File: src/rtl/tt_um_3515_detect_display_ctrl.sv
// Detection event display controller.
// Counts rising edges of a detector level in BCD, flashes the seven-segment
// display for a programmable hold time on each event, blanks it for one hold
// unit afterwards, then shows the current digit until the next event.
//
// state   | meaning
// --------+---------------------------------------------------------------
// S_SHOW  | display the BCD count digit, wait for a detection event
// S_FLASH | all segments lit for (N+1) hold units, N captured at the event
// S_GAP   | all segments dark for one hold unit, then back to S_SHOW
module tt_um_3515_detect_display_ctrl #(
   parameter int PRESCALE_W = 4
) (
   input  logic       clk,
   input  logic       rst_n,
   input  logic [7:0] ui_in,
   output logic [7:0] uo_out,
   output logic [7:0] uio_out,
   output logic [7:0] uio_oe
);

   localparam int TW = PRESCALE_W + 4;

   // One hold unit minus one: the value that makes the timer run 2^PRESCALE_W cycles.
   localparam logic [TW-1:0] GAP_LOAD = {4'b0000, {PRESCALE_W{1'b1}}};

   typedef enum logic [1:0] {
      S_SHOW  = 2'd0,
      S_FLASH = 2'd1,
      S_GAP   = 2'd2
   } state_t;

   logic          det;
   logic          clr;
   logic          disp_en;
   logic [3:0]    hold_n;
   logic          unused_in;

   logic          det_r;
   logic          det_r2;
   logic          det_evt;

   state_t        state_q;
   state_t        state_d;
   logic [TW-1:0] timer_q;
   logic [TW-1:0] timer_d;
   logic [TW-1:0] flash_load;
   logic [3:0]    count_q;
   logic          wrap_q;

   logic [7:0]    seg_target;
   logic [7:0]    uo_q;
   logic [3:0]    count_out;
   logic          flash_out;
   logic          wrap_out;

   assign det       = ui_in[0];
   assign clr       = ui_in[1];
   assign disp_en   = ui_in[2];
   assign hold_n    = ui_in[7:4];
   assign unused_in = ui_in[3];

   assign det_evt = det_r & ~det_r2;

   // (N+1)*2^P - 1 is simply N followed by P ones.
   assign flash_load = {hold_n, {PRESCALE_W{1'b1}}};

   // State register, hold timer, BCD counter and detector edge pipeline.
   always_ff @(posedge clk) begin
      if (!rst_n) begin
         det_r   <= 1'b0;
         det_r2  <= 1'b0;
         state_q <= S_SHOW;
         timer_q <= '0;
         count_q <= 4'd0;
         wrap_q  <= 1'b0;
      end else begin
         det_r  <= det;
         det_r2 <= det_r;
         if (clr) begin
            // A detection event coinciding with clr is dropped here.
            state_q <= S_SHOW;
            timer_q <= '0;
            count_q <= 4'd0;
            wrap_q  <= 1'b0;
         end else begin
            state_q <= state_d;
            timer_q <= timer_d;
            if (det_evt) begin
               if (count_q == 4'd9) begin
                  count_q <= 4'd0;
                  wrap_q  <= 1'b1;
               end else begin
                  count_q <= count_q + 4'd1;
               end
            end
         end
      end
   end

   // Next state and timer: an event always (re)starts the flash period.
   always_comb begin
      state_d = state_q;
      timer_d = timer_q;
      if (det_evt) begin
         state_d = S_FLASH;
         timer_d = flash_load;
      end else begin
         case (state_q)
            S_FLASH: begin
               if (timer_q == '0) begin
                  state_d = S_GAP;
                  timer_d = GAP_LOAD;
               end else begin
                  timer_d = timer_q - 1'b1;
               end
            end
            S_GAP: begin
               if (timer_q == '0) begin
                  state_d = S_SHOW;
               end else begin
                  timer_d = timer_q - 1'b1;
               end
            end
            S_SHOW: begin
               if (timer_q != '0) begin
                  timer_d = timer_q - 1'b1;
               end
            end
            default: begin
               state_d = S_SHOW;
               timer_d = '0;
            end
         endcase
      end
   end

   // Segment target for the current state and digit.
   always_comb begin
      seg_target = 8'h00;
      case (state_q)
         S_SHOW: begin
            case (count_q)
               4'd0:    seg_target = 8'h3F;
               4'd1:    seg_target = 8'h06;
               4'd2:    seg_target = 8'h5B;
               4'd3:    seg_target = 8'h4F;
               4'd4:    seg_target = 8'h66;
               4'd5:    seg_target = 8'h6D;
               4'd6:    seg_target = 8'h7D;
               4'd7:    seg_target = 8'h07;
               4'd8:    seg_target = 8'h7F;
               4'd9:    seg_target = 8'h6F;
               default: seg_target = 8'h00;
            endcase
         end
         S_FLASH: seg_target = 8'hFF;
         S_GAP:   seg_target = 8'h00;
         default: seg_target = 8'h00;
      endcase
   end

   // Output registers; status bits are delayed one cycle to line up with the segments.
   always_ff @(posedge clk) begin
      if (!rst_n) begin
         uo_q      <= 8'h3F;
         count_out <= 4'd0;
         flash_out <= 1'b0;
         wrap_out  <= 1'b0;
      end else begin
         uo_q      <= disp_en ? seg_target : 8'h00;
         count_out <= count_q;
         flash_out <= (state_q == S_FLASH);
         wrap_out  <= wrap_q;
      end
   end

   assign uo_out  = uo_q;
   assign uio_out = {2'b00, wrap_out, flash_out, count_out};
   assign uio_oe  = 8'h3F;

endmodule

File: config.mk
export PLATFORM = asap7
export DESIGN_NAME = tt_um_3515_detect_display_ctrl
export DESIGN_NICKNAME = d
export VERILOG_FILES = /design/src/rtl/tt_um_3515_detect_display_ctrl.sv
export SDC_FILE = /design/constraint.sdc
export NUM_CORES = 1
export LEC_CHECK = 0
export ABC_AREA = 1
export BUFFER_PORTS_ARGS = -buffer_cell BUFx2_ASAP7_75t_R
export CAP_MARGIN = 20
export CORE_MARGIN = 2
export CORE_UTILIZATION = 60
export CORNER = WC
export DETAILED_ROUTE_END_ITERATION = 10
export PLACE_DENSITY = 0.85
export SYNTH_ARGS = -nofsm -noshare
export SYNTH_HDL_FRONTEND = slang
export SYNTH_SLANG_ARGS = --single-unit
File: constraint.sdc
# times in ps, capacitances in fF
create_clock -name clk -period 740 [get_ports clk]
set_input_delay 37 -clock clk [delete_from_list [all_inputs] [get_ports clk]]
set_output_delay 37 -clock clk [all_outputs]
set_load 5 [all_outputs]
==> insert_results.sql, run 1 <==
INSERT INTO impl_metrics (metric_group, metric, value, unit) VALUES
('critical_path', 'critical-path-max-stage-delay', '105', 'ps'),
('die', 'row_count', '23', ''),
('die', 'floorplan.die.height', '10.6', 'um'),
('power', 'share_seq_of_total_power', '44.7', '%'),
('power', 'combinationalPowerShare', '24.0', '%'),
('critical_path', 'crit_path_max_fanout', '19', ''),
('global_routing', 'global_route_total_usage_across_every_layer', '4.45', '%'),
('critical_path', 'critical-path-top-delay-family', 'flip-flops', ''),
('cts', 'cts_root_buffer', 'BUFx2_ASAP7_75t_R', ''),
('layout', 'layout.nets', '246', ''),
('power', 'cellLeakagePower', '346', 'nW'),
('cts', 'clock_sinks', '38', ''),
('drt', 'wl', '383', 'um'),
('drt', 'antenna_violating_nets_post_route', '0', ''),
('critical_path', 'critPathRequiredTime', '798', 'ps'),
('drt', 'drt_pass1_iterations', '2', ''),
('run_status', 'status', 'finished, final reports clean', ''),
('timing', 'hold_violations', '0', ''),
('power', 'power.share.clock', '31.3', '%'),
('die', 'die_w', '10.6', 'um'),
('drt', 'm2_length', '157', 'um'),
('global_routing', 'pin_count_of_the_biggest_net_entering_global_routing', '20', ''),
('cts', 'clkTransAtPathRegs', '55', 'ps'),
('die', 'io_pins', '34', ''),
('critical_path', 'end_kind', 'register', ''),
('critical_path', 'timing.reg2reg.setup_slack', '282', 'ps'),
('critical_path', 'cp-start-kind', 'register', ''),
('drt', 'm4RoutedLength', '31', 'um'),
('yosys', 'synth.yosys.warnings', '1', ''),
('timing', 'hold-worst-slack', '13.3', 'ps'),
('timing', 'fin_setup_tns', '0', 'ps'),
('cts', 'tritoncts.num_buffers', '5', ''),
('timing', 'fmax', '2190', 'MHz'),
('global_routing', 'grt_pass1_wl', '653', 'um'),
('flow_run', 'timing.max_cap.violations', '0', ''),
('timing', 'finalCriticalPeriod', '458', 'ps'),
('layout', 'syn_to_final_growth', '13.2', '%'),
('yosys', 'synth_area_per_cell', '0.125', 'um2'),
('critical_path', 'critical_path.cell_chain', 'NOR2x2 > INVx5 > OAI21x1 > AOI21x1 > INVx3 > NAND2x2 > INVx2 > XOR2x2', ''),
('power', 'p_per_area', '4060', 'nW/um2'),
('timing', 'period_share', '61.8', '%'),
('yosys', 'asyncSetResetFlopFracSynth', '0', '%'),
('yosys', 'syn_inst', '211', ''),
('power', 'internal_power', '0.0867', 'mW'),
('timing', 'rsz0062_at_grt', 'no', ''),
('yosys', 'ys_types', '30', ''),
('drt', 'viasPerCell', '5.40', ''),
('yosys', 'ys_ff_latch', '38', ''),
('cts', 'cts.htree.levels', '2', ''),
('drt', 'drtIter0Drc', '23', ''),
('layout', 'drive_above_1_share', '30.4', '%'),
('critical_path', 'worst_ep_arrival_time', '516', 'ps'),
('yosys', 'netlist_area', '26.3', 'um2'),
('drt', 'm3WireLength', '179', 'um'),
('drt', 'route.vias.total', '1528', ''),
('drt', 'wire_per_inst', '1.35', 'um'),
('die', 'design.core.area', '40.6', 'um2'),
('timing', 'maxSlewViolCount', '0', ''),
('critical_path', 'cpMaxStageDelayCell', 'DFFHQNx1_ASAP7_75t_R', ''),
('critical_path', 'path_buf_inv', '3', ''),
('power', 'netSwitchingFraction', '28.0', '%'),
('cts', 'tritoncts_clock_tree', 'done', ''),
('critical_path', 'path_class', 'register to register', ''),
('drt', 'number_of_design_rule_violations_left_after_detail_routing', '0', ''),
('global_routing', 'globalRouteOverflowTotal', '0', ''),
('place', 'placement.io_buffers', '22', ''),
('min_path', 'hp-class', 'input port to register', ''),
('cts', 'ctsResizeCount', '0', ''),
('yosys', 'seq_area_frac_synth', '42.1', '%'),
('drt', 'topRoutingLayerUsed', 'M5', ''),
('timing', 'finalClockSkew', '7.62', 'ps'),
('power', 'vdd_ir_drop_max', '0.00189', 'V'),
('place', 'detailed_place_hpwl', '297', 'um'),
('cts', 'clkLatencyLatePin', '78', 'ps'),
('power', 'power_switching', '0.0338', 'mW'),
('place', 'finalWeightedCongestion', '0.506', ''),
('yosys', 'synth_top_flop_cell', 'DFFHQNx1_ASAP7_75t_R', ''),
('timing', 'setup_viol', '0', ''),
('timing', 'slew_headroom', '51.9', '%'),
('timing', 'timing_worst_slew_pin_value', '154', 'ps'),
('layout', 'n_antenna_cell', '0', ''),
('cts', 'clock_tree.buffer_depth', '2', ''),
('global_routing', 'number_of_global_route_vias_before_repair', '1424', ''),
('die', 'floorplan.initialDensity', '64.9', '%'),
('die', 'dieArea', '113', 'um2');
[power groups by stage]
stage / Combinational, mW / Sequential [mW] / Clock [mW]
finish: 0.0290 / 0.0541 / 0.0378
floorplan: 0.0263 / 0.0557 / 0
CTS: 0.0291 / 0.0541 / 0.0381
global route: 0.0306 / 0.0543 / 0.0397
global placement: 0.0281 / 0.0561 / 0
detailed placement: 0.0282 / 0.0562 / 0
[metal layers]
layer	up-vias	track usage, %
M5	0	1.44
M4	20	2.02
M3	67	8.53
M6	0	0
M7	-	0
M2	772	9.67
M1	669	-
[tightest hold or removal path, cell delays in order]
cell and delay [ps]:
BUFx2_ASAP7_75t_R 23, BUFx2_ASAP7_75t_R 32, AND3x1_ASAP7_75t_R 28
[timing repair]
action	in CTS	in global routing
endpoints found under the setup margin	0	0
hold buffers	8	0
setup buffers	0	0
endpoints found under the hold margin	7	0
[cells by family (layout without fill, tap and decap cells)]
family / after synthesis / count (layout) / synth area share [%]
buf+inv: 55 / 73 / 12.3
other cells: 2 / 10 / 0.332
flops: 38 / 38 / 42.1
compound gates: 40 / 40 / 16.4
xor+xnor: 5 / 5 / 3.05
simple gates: 71 / 71 / 25.8
[cell usage after synthesis (2+ instances only)]
master,number,share of area [%]
XOR2x2_ASAP7_75t_R,3,1.8
NOR2x2_ASAP7_75t_R,6,3.3
INVx2_ASAP7_75t_R,6,1.3
AND3x1_ASAP7_75t_R,3,1.0
NOR2x1_ASAP7_75t_R,18,6.0
NAND2x1_ASAP7_75t_R,27,9.0
OA211x2_ASAP7_75t_R,2,0.89
AOI21x1_ASAP7_75t_R,17,7.5
INVx1_ASAP7_75t_R,27,4.5
AND2x2_ASAP7_75t_R,8,2.7
AO21x1_ASAP7_75t_R,12,4.0
BUFx3_ASAP7_75t_R,2,0.66
DFFHQNx1_ASAP7_75t_R,38,42
AND4x1_ASAP7_75t_R,2,0.78
BUFx2_ASAP7_75t_R,17,4.7
OAI21x1_ASAP7_75t_R,7,3.1
XNOR2x2_ASAP7_75t_R,2,1.2
OR2x2_ASAP7_75t_R,2,0.66
[metrics by stage]
| stage | total power, mW | instances | util [%] | cell area (um2) | setup WS (ps) |
|---|---|---|---|---|---|
| after global routing | 0.125 | 283 | 73.4 | 29.8 | 267 |
| after detailed placement | 0.0843 | 267 | 69.2 | 28.1 | 294 |
| final | 0.121 | 283 | 73.4 | 29.8 | 282 |
| after global placement | 0.0842 | 267 | 69.2 | 28.1 | 297 |
| after CTS | 0.121 | 283 | 73.4 | 29.8 | 284 |
| after floorplan | 0.0820 | 219 | - | 26.7 | 352 |
[final cells by class]
| cell class | instances | area, um2 |
|---|---|---|
| Clock buffer | 8 | 1.12 |
| Fill cell | 223 | 10.8 |
| Inverter | 35 | 1.71 |
| Multi-Input combinational cell | 116 | 11.9 |
| Sequential cell | 38 | 11.1 |
| Tap cell | 46 | 1.34 |
| Tie cell | 10 | 0.437 |
| Timing Repair Buffer | 30 | 2.19 |
[placed cells by master, fill, tap and decap left out, drive strengths merged]
master / Yosys / routed
OR2: 2 / 2
AND4: 2 / 2
XNOR2: 2 / 2
AND2: 9 / 9
TIEHI: 1 / 6
OR4: 1 / 1
NAND3: 1 / 1
BUF: 20 / 38
AOI21: 17 / 17
AO21: 12 / 12
INV: 35 / 35
NAND2: 28 / 28
TIELO: 1 / 4
OA211: 2 / 2
XOR2: 3 / 3
OR3: 1 / 1
AND3: 3 / 3
DFFHQN: 38 / 38
OAI21: 7 / 7
OA21: 1 / 1
OAI22: 1 / 1
NOR2: 24 / 24
[path summary, 6_finish.rpt]
| kind | start | endpoint | cells after the start |
|---|---|---|---|
| setup / recovery | det_r | register | 8 |
| hold / removal | rst_n | flash_out | 3 |
| setup reg to reg | det_r | register | 8 |
| hold reg to reg | wrap_q | wrap_out | 1 |
No activity file was read; power rests on OpenSTA's default activity.
==> run 2: changes to the inputs <==
--- a/config.mk
+++ b/config.mk
@@ -9,10 +9,10 @@
 export BUFFER_PORTS_ARGS = -buffer_cell BUFx2_ASAP7_75t_R
 export CAP_MARGIN = 20
 export CORE_MARGIN = 2
-export CORE_UTILIZATION = 60
+export CORE_UTILIZATION = 51
 export CORNER = WC
 export DETAILED_ROUTE_END_ITERATION = 10
-export PLACE_DENSITY = 0.85
+export PLACE_DENSITY = 0.77
 export SYNTH_ARGS = -nofsm -noshare
 export SYNTH_HDL_FRONTEND = slang
 export SYNTH_SLANG_ARGS = --single-unit
==> constraint.sdc (replaced) <==
# times in ps, capacitances in fF
create_clock -name clk -period 411 [get_ports clk]
set_input_delay 20.55 -clock clk [delete_from_list [all_inputs] [get_ports clk]]
set_output_delay 20.55 -clock clk [all_outputs]
set_load 5 [all_outputs]
==> run 2 against run 1 <==
Sequential share of layout area is 2.2 points lower. Power is 83% higher. Non-clock buffer count is 22 higher. Routed wire length is 6.8% higher. Clock-buffer cell count stayed put.
==> insert_results.sql, run 2 (synthesis results as in run 1) <==
INSERT INTO impl_metrics (metric_group, metric, value, unit) VALUES
('run_status', 'status', 'finished, final reports clean', ''),
('layout', 'post_layout_nonfiller_instances', '311', ''),
('critical_path', 'end_kind', 'register', ''),
('place', 'placed_cells_incl_taps', '286', ''),
('timing', 'finalClockSkew', '7.02', 'ps'),
('power', 'power_switching', '0.0622', 'mW'),
('layout', 'syn_to_final_growth', '20.2', '%'),
('drt', 'drtIter0Drc', '24', ''),
('cts', 'clkTransAtPathRegs', '53', 'ps'),
('timing', 'timing.final.ws_setup', '20.0', 'ps'),
('die', 'io_pins', '34', ''),
('place', 'finalWeightedCongestion', '0.529', ''),
('cts', 'cts_root_buffer', 'BUFx2_ASAP7_75t_R', ''),
('layout', 'layout.nets', '268', ''),
('critical_path', 'path_class', 'register to register', ''),
('drt', 'antenna_violating_nets_post_route', '0', ''),
('drt', 'number_of_design_rule_violations_left_after_detail_routing', '0', ''),
('timing', 'finalCriticalPeriod', '391', 'ps'),
('power', 'p_per_area', '6980', 'nW/um2'),
('critical_path', 'crit_path_max_fanout', '6', ''),
('cts', 'cts.htree.levels', '2', ''),
('timing', 'maxSlewViolCount', '0', ''),
('critical_path', 'cp-start-kind', 'register', ''),
('min_path', 'hold_path_end', 'state_q[0]', ''),
('place', 'placement.io_buffers', '22', ''),
('power', 'share_seq_of_total_power', '43.9', '%'),
('place', 'detailed_place_hpwl', '316', 'um'),
('drt', 'route.vias.total', '1617', ''),
('timing', 'hold_violations', '0', ''),
('drt', 'wire_per_inst', '1.32', 'um'),
('critical_path', 'ff2ff_path_depth', '8', ''),
('power', 'internal_power', '0.158', 'mW'),
('min_path', 'hold_path_startpoint', 'ui_in[1]', ''),
('timing', 'slew_headroom', '63.4', '%'),
('layout', 'layout.cells.most_common_list', 'BUFx2_ASAP7_75t_R, DFFHQNx1_ASAP7_75t_R, INVx1_ASAP7_75t_R, NAND2x1_ASAP7_75t_R, NOR2x1_ASAP7_75t_R', ''),
('cts', 'clock_sinks', '38', ''),
('layout', 'utilization', '63.3', '%'),
('drt', 'wl', '409', 'um'),
('cts', 'clkLatencyLatePin', '78', 'ps'),
('min_path', 'hp-class', 'input port to register', ''),
('cts', 'tritoncts.num_buffers', '5', ''),
('critical_path', 'worst_ep_arrival_time', '447', 'ps'),
('power', 'netSwitchingFraction', '28.2', '%'),
('die', 'design.core.area', '50.0', 'um2'),
('cts', 'ctsResizeCount', '0', ''),
('layout', 'mostFrequentLayoutCell', 'BUFx2_ASAP7_75t_R', ''),
('power', 'power.share.clock', '30.8', '%'),
('min_path', 'whs_path_depth', '4', ''),
('die', 'row_count', '26', ''),
('timing', 'fmax', '2560', 'MHz'),
('layout', 'n_antenna_cell', '0', ''),
('timing', 'setup_viol', '0', ''),
('die', 'floorplan.die.height', '11.2', 'um'),
('global_routing', 'globalRouteOverflowTotal', '0', ''),
('drt', 'viasPerCell', '5.20', ''),
('power', 'vdd_ir_drop_max', '0.00214', 'V'),
('global_routing', 'global_route_total_usage_across_every_layer', '4.28', '%'),
('cts', 'tritoncts_clock_tree', 'done', ''),
('critical_path', 'critical_path.reg2reg.startpoint', 'det_r', ''),
('power', 'power.total', '0.221', 'mW'),
('global_routing', 'pin_count_of_the_biggest_net_entering_global_routing', '13', ''),
('power', 'cellLeakagePower', '381', 'nW'),
('timing', 'timing_worst_slew_pin_value', '117', 'ps'),
('place', 'pre_cts_ws', '15.7', 'ps'),
('critical_path', 'critPathRequiredTime', '468', 'ps'),
('die', 'die_w', '11.2', 'um'),
('cts', 'clock_tree.buffer_depth', '2', ''),
('timing', 'fin_setup_tns', '0', 'ps'),
('power', 'combinationalPowerShare', '25.3', '%'),
('layout', 'drive_above_1_share', '36.3', '%'),
('die', 'floorplan.initialDensity', '52.6', '%'),
('critical_path', 'timing.reg2reg.setup_slack', '20', 'ps'),
('flow_run', 'timing.max_cap.violations', '0', ''),
('global_routing', 'number_of_global_route_vias_before_repair', '1524', ''),
('timing', 'rsz0062_at_grt', 'no', ''),
('die', 'dieArea', '125', 'um2'),
('global_routing', 'grt_pass1_wl', '693', 'um'),
('drt', 'drt_pass1_iterations', '2', ''),
('timing', 'period_share', '95.1', '%');
[run 2: cell count changes in the layout (fill, tap and decap cells not counted), sizes merged]
cell | previous run | this run
BUF | 38 | 60
[run 2: worst max-delay path by stage]
stage          depth (start not counted)  startpoint  slack [ps]        to
4_1_cts                                8       det_r           5  register
3_3_place_gp                           8       det_r          16  register
5_1_grt                                8       det_r           6  register
2_1_floorplan                          8       det_r          23  register
3_5_place_dp                           8       det_r          16  register
6_report                               8       det_r          20  register
[run 2: stage by stage]
step / instance area (um2) / hold slack, ps
final: 31.7 / 6.45
after global routing: 31.7 / 0.637
after CTS: 31.3 / 2.79
after detailed placement: 29.2 / 56.0
after global placement: 29.2 / 57.1
after floorplan: 26.7 / 27.6
[run 2: power by group through the flow]
stage | Sequential, mW | Clock [mW] | Combinational (mW)
global placement | 0.101 | 0 | 0.0525
finish | 0.0969 | 0.0680 | 0.0558
global route | 0.0973 | 0.0715 | 0.0592
floorplan | 0.100 | 0 | 0.0472
detailed placement | 0.101 | 0 | 0.0528
CTS | 0.0970 | 0.0688 | 0.0556
[run 2: repair_timing]
item / CTS / global route
setup buffers: 0 / 4
hold endpoints to repair: 10 / 0
hold buffers: 13 / 0
setup endpoints to repair: 0 / 3
[run 2: final cells by class]
cell class | count | area, um2
clock buffers | 8 | 1.12
repair buffers | 52 | 3.86
inverters | 35 | 1.71
multi-input cells | 116 | 11.9
well taps | 52 | 1.52
tie cells | 10 | 0.437
flip-flops and latches | 38 | 11.1
fillers | 283 | 18.4
[run 2: critical path, stage by stage (launching register included)]
cell and delay [ps]:
DFFHQNx1_ASAP7_75t_R 104, NOR2x2_ASAP7_75t_R 42, BUFx2_ASAP7_75t_R 49, AND3x1_ASAP7_75t_R 42
AOI21x1_ASAP7_75t_R 21, NOR2x2_ASAP7_75t_R 32, BUFx2_ASAP7_75t_R 46, NAND2x1_ASAP7_75t_R 20
OAI21x1_ASAP7_75t_R 13
[run 2: routing by layer]
| metal | track usage, % | vias up | wire length, um |
|---|---|---|---|
| M7 | 0 | - | 0 |
| M6 | 0 | 0 | 0 |
| M5 | 1.13 | 0 | 10 |
| M4 | 2.10 | 19 | 32 |
| M3 | 8.11 | 60 | 191 |
| M2 | 9.47 | 825 | 174 |
| M1 | - | 713 | - |
==> run 3: changes to the inputs <==
--- a/config.mk
+++ b/config.mk
@@ -5,7 +5,6 @@
 export SDC_FILE = /design/constraint.sdc
 export NUM_CORES = 1
 export LEC_CHECK = 0
-export ABC_AREA = 1
 export BUFFER_PORTS_ARGS = -buffer_cell BUFx2_ASAP7_75t_R
 export CAP_MARGIN = 20
 export CORE_MARGIN = 2
==> run 3 against run 2 <==
Die area grew 2.2%. Sequential power shrank 2%. Register-to-register slack gained 34 ps. Cell count shrank 3.9%. Utilization shrank 2.7 points. First-iteration DRC count grew to 3.1 times the previous value. Clock power shrank 20%. Synthesized area grew 3.4%. Synthesized cell count grew 3.3%. Clock-buffer cell count shrank 1. Power shrank 12%.
==> insert_results.sql, run 3 <==
INSERT INTO impl_metrics (metric_group, metric, value, unit) VALUES
('drt', 'route.vias.total', '1730', ''),
('critical_path', 'critical_path.reg2reg.endpoint', 'timer_q[6]', ''),
('timing', 'setup_viol', '0', ''),
('timing', 'finalCriticalPeriod', '357', 'ps'),
('yosys', 'synthXorXnorAreaFrac', '3.53', '%'),
('die', 'die_w', '11.3', 'um'),
('global_routing', 'number_of_global_route_vias_before_repair', '1535', ''),
('timing', 'rsz0062_at_grt', 'no', ''),
('layout', 'syn_to_final_growth', '12.9', '%'),
('power', 'cellLeakagePower', '382', 'nW'),
('timing', 'finalClockSkew', '7.99', 'ps'),
('global_routing', 'globalRouteOverflowTotal', '0', ''),
('yosys', 'synthMostInstantiatedCell', 'DFFHQNx1_ASAP7_75t_R', ''),
('power', 'power_switching', '0.0526', 'mW'),
('power', 'power.total', '0.194', 'mW'),
('timing', 'fmax', '2800', 'MHz'),
('power', 'combinationalPowerShare', '23.0', '%'),
('timing', 'fin_setup_tns', '0', 'ps'),
('power', 'vdd_ir_drop_max', '0.00145', 'V'),
('timing', 'timing_worst_slew_pin_value', '135', 'ps'),
('cts', 'cts_root_buffer', 'BUFx2_ASAP7_75t_R', ''),
('layout', 'mostFrequentLayoutCell', 'BUFx2_ASAP7_75t_R', ''),
('power', 'share_seq_of_total_power', '48.9', '%'),
('drt', 'drt_pass1_iterations', '3', ''),
('critical_path', 'end_kind', 'register', ''),
('critical_path', 'critPathRequiredTime', '470', 'ps'),
('yosys', 'synth_compound_gate_area_share', '19.1', '%'),
('cts', 'clkTransAtPathRegs', '53', 'ps'),
('critical_path', 'cpMaxStageDelayCell', 'DFFHQNx1_ASAP7_75t_R', ''),
('die', 'floorplan.initialDensity', '53.6', '%'),
('min_path', 'whs_path_depth', '3', ''),
('cts', 'tritoncts_clock_tree', 'done', ''),
('die', 'io_pins', '34', ''),
('timing', 'period_share', '86.8', '%'),
('min_path', 'hold_path_end', 'timer_q[7]', ''),
('critical_path', 'cp-start-kind', 'register', ''),
('cts', 'cts.htree.levels', '2', ''),
('yosys', 'synth_simple_gate_area_share', '25.0', '%'),
('die', 'dieArea', '128', 'um2'),
('critical_path', 'path_class', 'register to register', ''),
('timing', 'hold-worst-slack', '7.44', 'ps'),
('critical_path', 'critical_path.cell_chain', 'AND3x1 > AND2x2 > XNOR2x2 > AND3x1 > OA21x2', ''),
('yosys', 'ys_ff_latch', '38', ''),
('layout', 'layout.nets', '256', ''),
('layout', 'n_antenna_cell', '0', ''),
('cts', 'tritoncts.num_buffers', '5', ''),
('critical_path', 'ff2ff_path_depth', '5', ''),
('yosys', 'yosys-top-cells-count', 'DFFHQNx1_ASAP7_75t_R, BUFx2_ASAP7_75t_R, INVx1_ASAP7_75t_R', ''),
('cts', 'clock_tree.buffer_depth', '2', ''),
('drt', 'm2_length', '176', 'um'),
('place', 'finalWeightedCongestion', '0.503', ''),
('yosys', 'ys_types', '30', ''),
('yosys', 'asyncSetResetFlopFracSynth', '0', '%'),
('drt', 'm3WireLength', '195', 'um'),
('yosys', 'seq_area_frac_synth', '40.7', '%'),
('min_path', 'hp-class', 'input port to register', ''),
('yosys', 'netlist_top_cells_area', 'DFFHQNx1_ASAP7_75t_R, AND2x2_ASAP7_75t_R, BUFx2_ASAP7_75t_R', ''),
('min_path', 'hold_path_startpoint', 'ui_in[7]', ''),
('place', 'placement.io_buffers', '22', ''),
('yosys', 'syn_inst', '218', ''),
('yosys', 'yosys.area.top_type_share', '40.7', '%'),
('yosys', 'synth.yosys.warnings', '1', ''),
('power', 'p_per_area', '6310', 'nW/um2'),
('critical_path', 'critical-path-max-stage-delay', '115', 'ps'),
('die', 'floorplan.die.height', '11.3', 'um'),
('drt', 'antenna_violating_nets_post_route', '0', ''),
('drt', 'viasPerCell', '5.79', ''),
('critical_path', 'crit_path_max_fanout', '5', ''),
('place', 'pre_cts_ws', '66.1', 'ps'),
('timing', 'maxSlewViolCount', '0', ''),
('yosys', 'synth_area_per_cell', '0.125', 'um2'),
('drt', 'wire_per_inst', '1.46', 'um'),
('layout', 'layout.cells.most_common_list', 'BUFx2_ASAP7_75t_R, DFFHQNx1_ASAP7_75t_R, INVx1_ASAP7_75t_R, AND2x2_ASAP7_75t_R, AO21x1_ASAP7_75t_R', ''),
('critical_path', 'timing.reg2reg.setup_slack', '54', 'ps'),
('layout', 'filler_cell_count', '275', ''),
('yosys', 'netlist_area', '27.2', 'um2'),
('yosys', 'synth-adder-area-share', '0', '%'),
('drt', 'm4RoutedLength', '49', 'um'),
('global_routing', 'global_route_total_usage_across_every_layer', '4.24', '%'),
('place', 'postPlaceCellArea', '29.1', 'um2'),
('place', 'detailed_place_hpwl', '325', 'um'),
('drt', 'drtIter0Drc', '75', ''),
('power', 'netSwitchingFraction', '27.1', '%'),
('global_routing', 'grt_pass1_wl', '698', 'um'),
('critical_path', 'path_common_cell', 'AND3x1_ASAP7_75t_R', ''),
('global_routing', 'pin_count_of_the_biggest_net_entering_global_routing', '18', ''),
('cts', 'clkLatencyLatePin', '79', 'ps'),
('yosys', 'synth_top_flop_cell', 'DFFHQNx1_ASAP7_75t_R', ''),
('yosys', 'main_combinational_cell_family_by_area_after_synthesis', 'simple AND/OR/NAND/NOR gates', ''),
('timing', 'slew_headroom', '57.7', '%'),
('drt', 'number_of_design_rule_violations_left_after_detail_routing', '0', ''),
('critical_path', 'critical_path.reg2reg.startpoint', 'timer_q[0]', ''),
('critical_path', 'worst_ep_arrival_time', '416', 'ps'),
('cts', 'cts.repair_timing.setup_buffer_count', '0', ''),
('cts', 'clock_sinks', '38', ''),
('die', 'row_count', '26', ''),
('yosys', 'post_synth_top_area_cell', 'DFFHQNx1_ASAP7_75t_R', ''),
('timing', 'timing.final.ws_setup', '54.3', 'ps'),
('run_status', 'status', 'finished, final reports clean', ''),
('drt', 'wl', '437', 'um'),
('power', 'internal_power', '0.141', 'mW'),
('timing', 'hold_violations', '0', ''),
('layout', 'post-route-cell-area', '30.7', 'um2'),
('power', 'power.share.clock', '28.0', '%'),
('layout', 'drive_above_1_share', '40.9', '%'),
('die', 'design.core.area', '50.8', 'um2'),
('flow_run', 'timing.max_cap.violations', '0', '');
==> run 3: power groups by stage <==
| stage | sequential [mW] | combinational [mW] | clock [mW] |
|---|---|---|---|
| floorplan | 0.0983 | 0.0409 | 0 |
| global placement | 0.0987 | 0.0428 | 0 |
| detailed placement | 0.0987 | 0.0431 | 0 |
| CTS | 0.0950 | 0.0445 | 0.0553 |
| global route | 0.0954 | 0.0467 | 0.0579 |
| finish | 0.0950 | 0.0447 | 0.0544 |
==> run 3: worst max path at each step <==
| stage | start | end | cells after the start |
|---|---|---|---|
| floorplan | count_q[0] | register | 6 |
| global placement | det_r2 | register | 5 |
| detailed placement | det_r2 | register | 5 |
| CTS | det_r | register | 6 |
| global route | det_r | register | 6 |
| finish | timer_q[0] | timer_q[6] | 5 |
==> run 3: repair_timing <==
action	CTS	global route
hold buffers	11	0
gates resized for setup	0	0
endpoints found under the hold margin	12	0
==> run 3: final cells by class <==
cell class | count | area (um2) | share of cell area (%)
Tie cell | 10 | 0.437 | 1.42
Clock inverter | 1 | 0.0729 | 0.237
Inverter | 25 | 1.14 | 3.70
Tap cell | 52 | 1.52 | 4.93
Timing Repair Buffer | 38 | 2.77 | 9.01
Clock buffer | 7 | 0.773 | 2.51
Multi-Input combinational cell | 128 | 13.0 | 42.2
Sequential cell | 38 | 11.1 | 36.0
==> run 3: cells by family (layout without fill, tap and decap cells) <==
group,count (synthesis),count (layout)
simple gates,74,74
buf+inv,50,71
compound gates,48,48
flops,38,38
xor+xnor,6,6
other cells,2,10
==> run 3: metrics by stage <==
stage | utilization (%) | instances
after floorplan | - | 226
after global placement | 57.3 | 280
after detailed placement | 57.3 | 280
after CTS | 60.5 | 299
after global routing | 60.5 | 299
final | 60.5 | 299
==> run 3: metal layers <==
| layer | GRT usage [%] | up-vias | share of wire [%] |
|---|---|---|---|
| M4 | 2.33 | 18 | 11 |
| M6 | 0 | 0 | 0 |
| M2 | 9.48 | 878 | 40 |
| M1 | - | 754 | - |
| M3 | 7.38 | 80 | 45 |
| M7 | 0 | - | 0 |
| M5 | 1.70 | 0 | 3.4 |
==> run 3: critical path: cells and delay by family (launching register included) <==
kind,cells,cell delay (ps)
and+or+nand+nor,3,155
DFF,1,115
xor gates and xnor gates,1,34
AOI/OAI and AO/OA,1,33
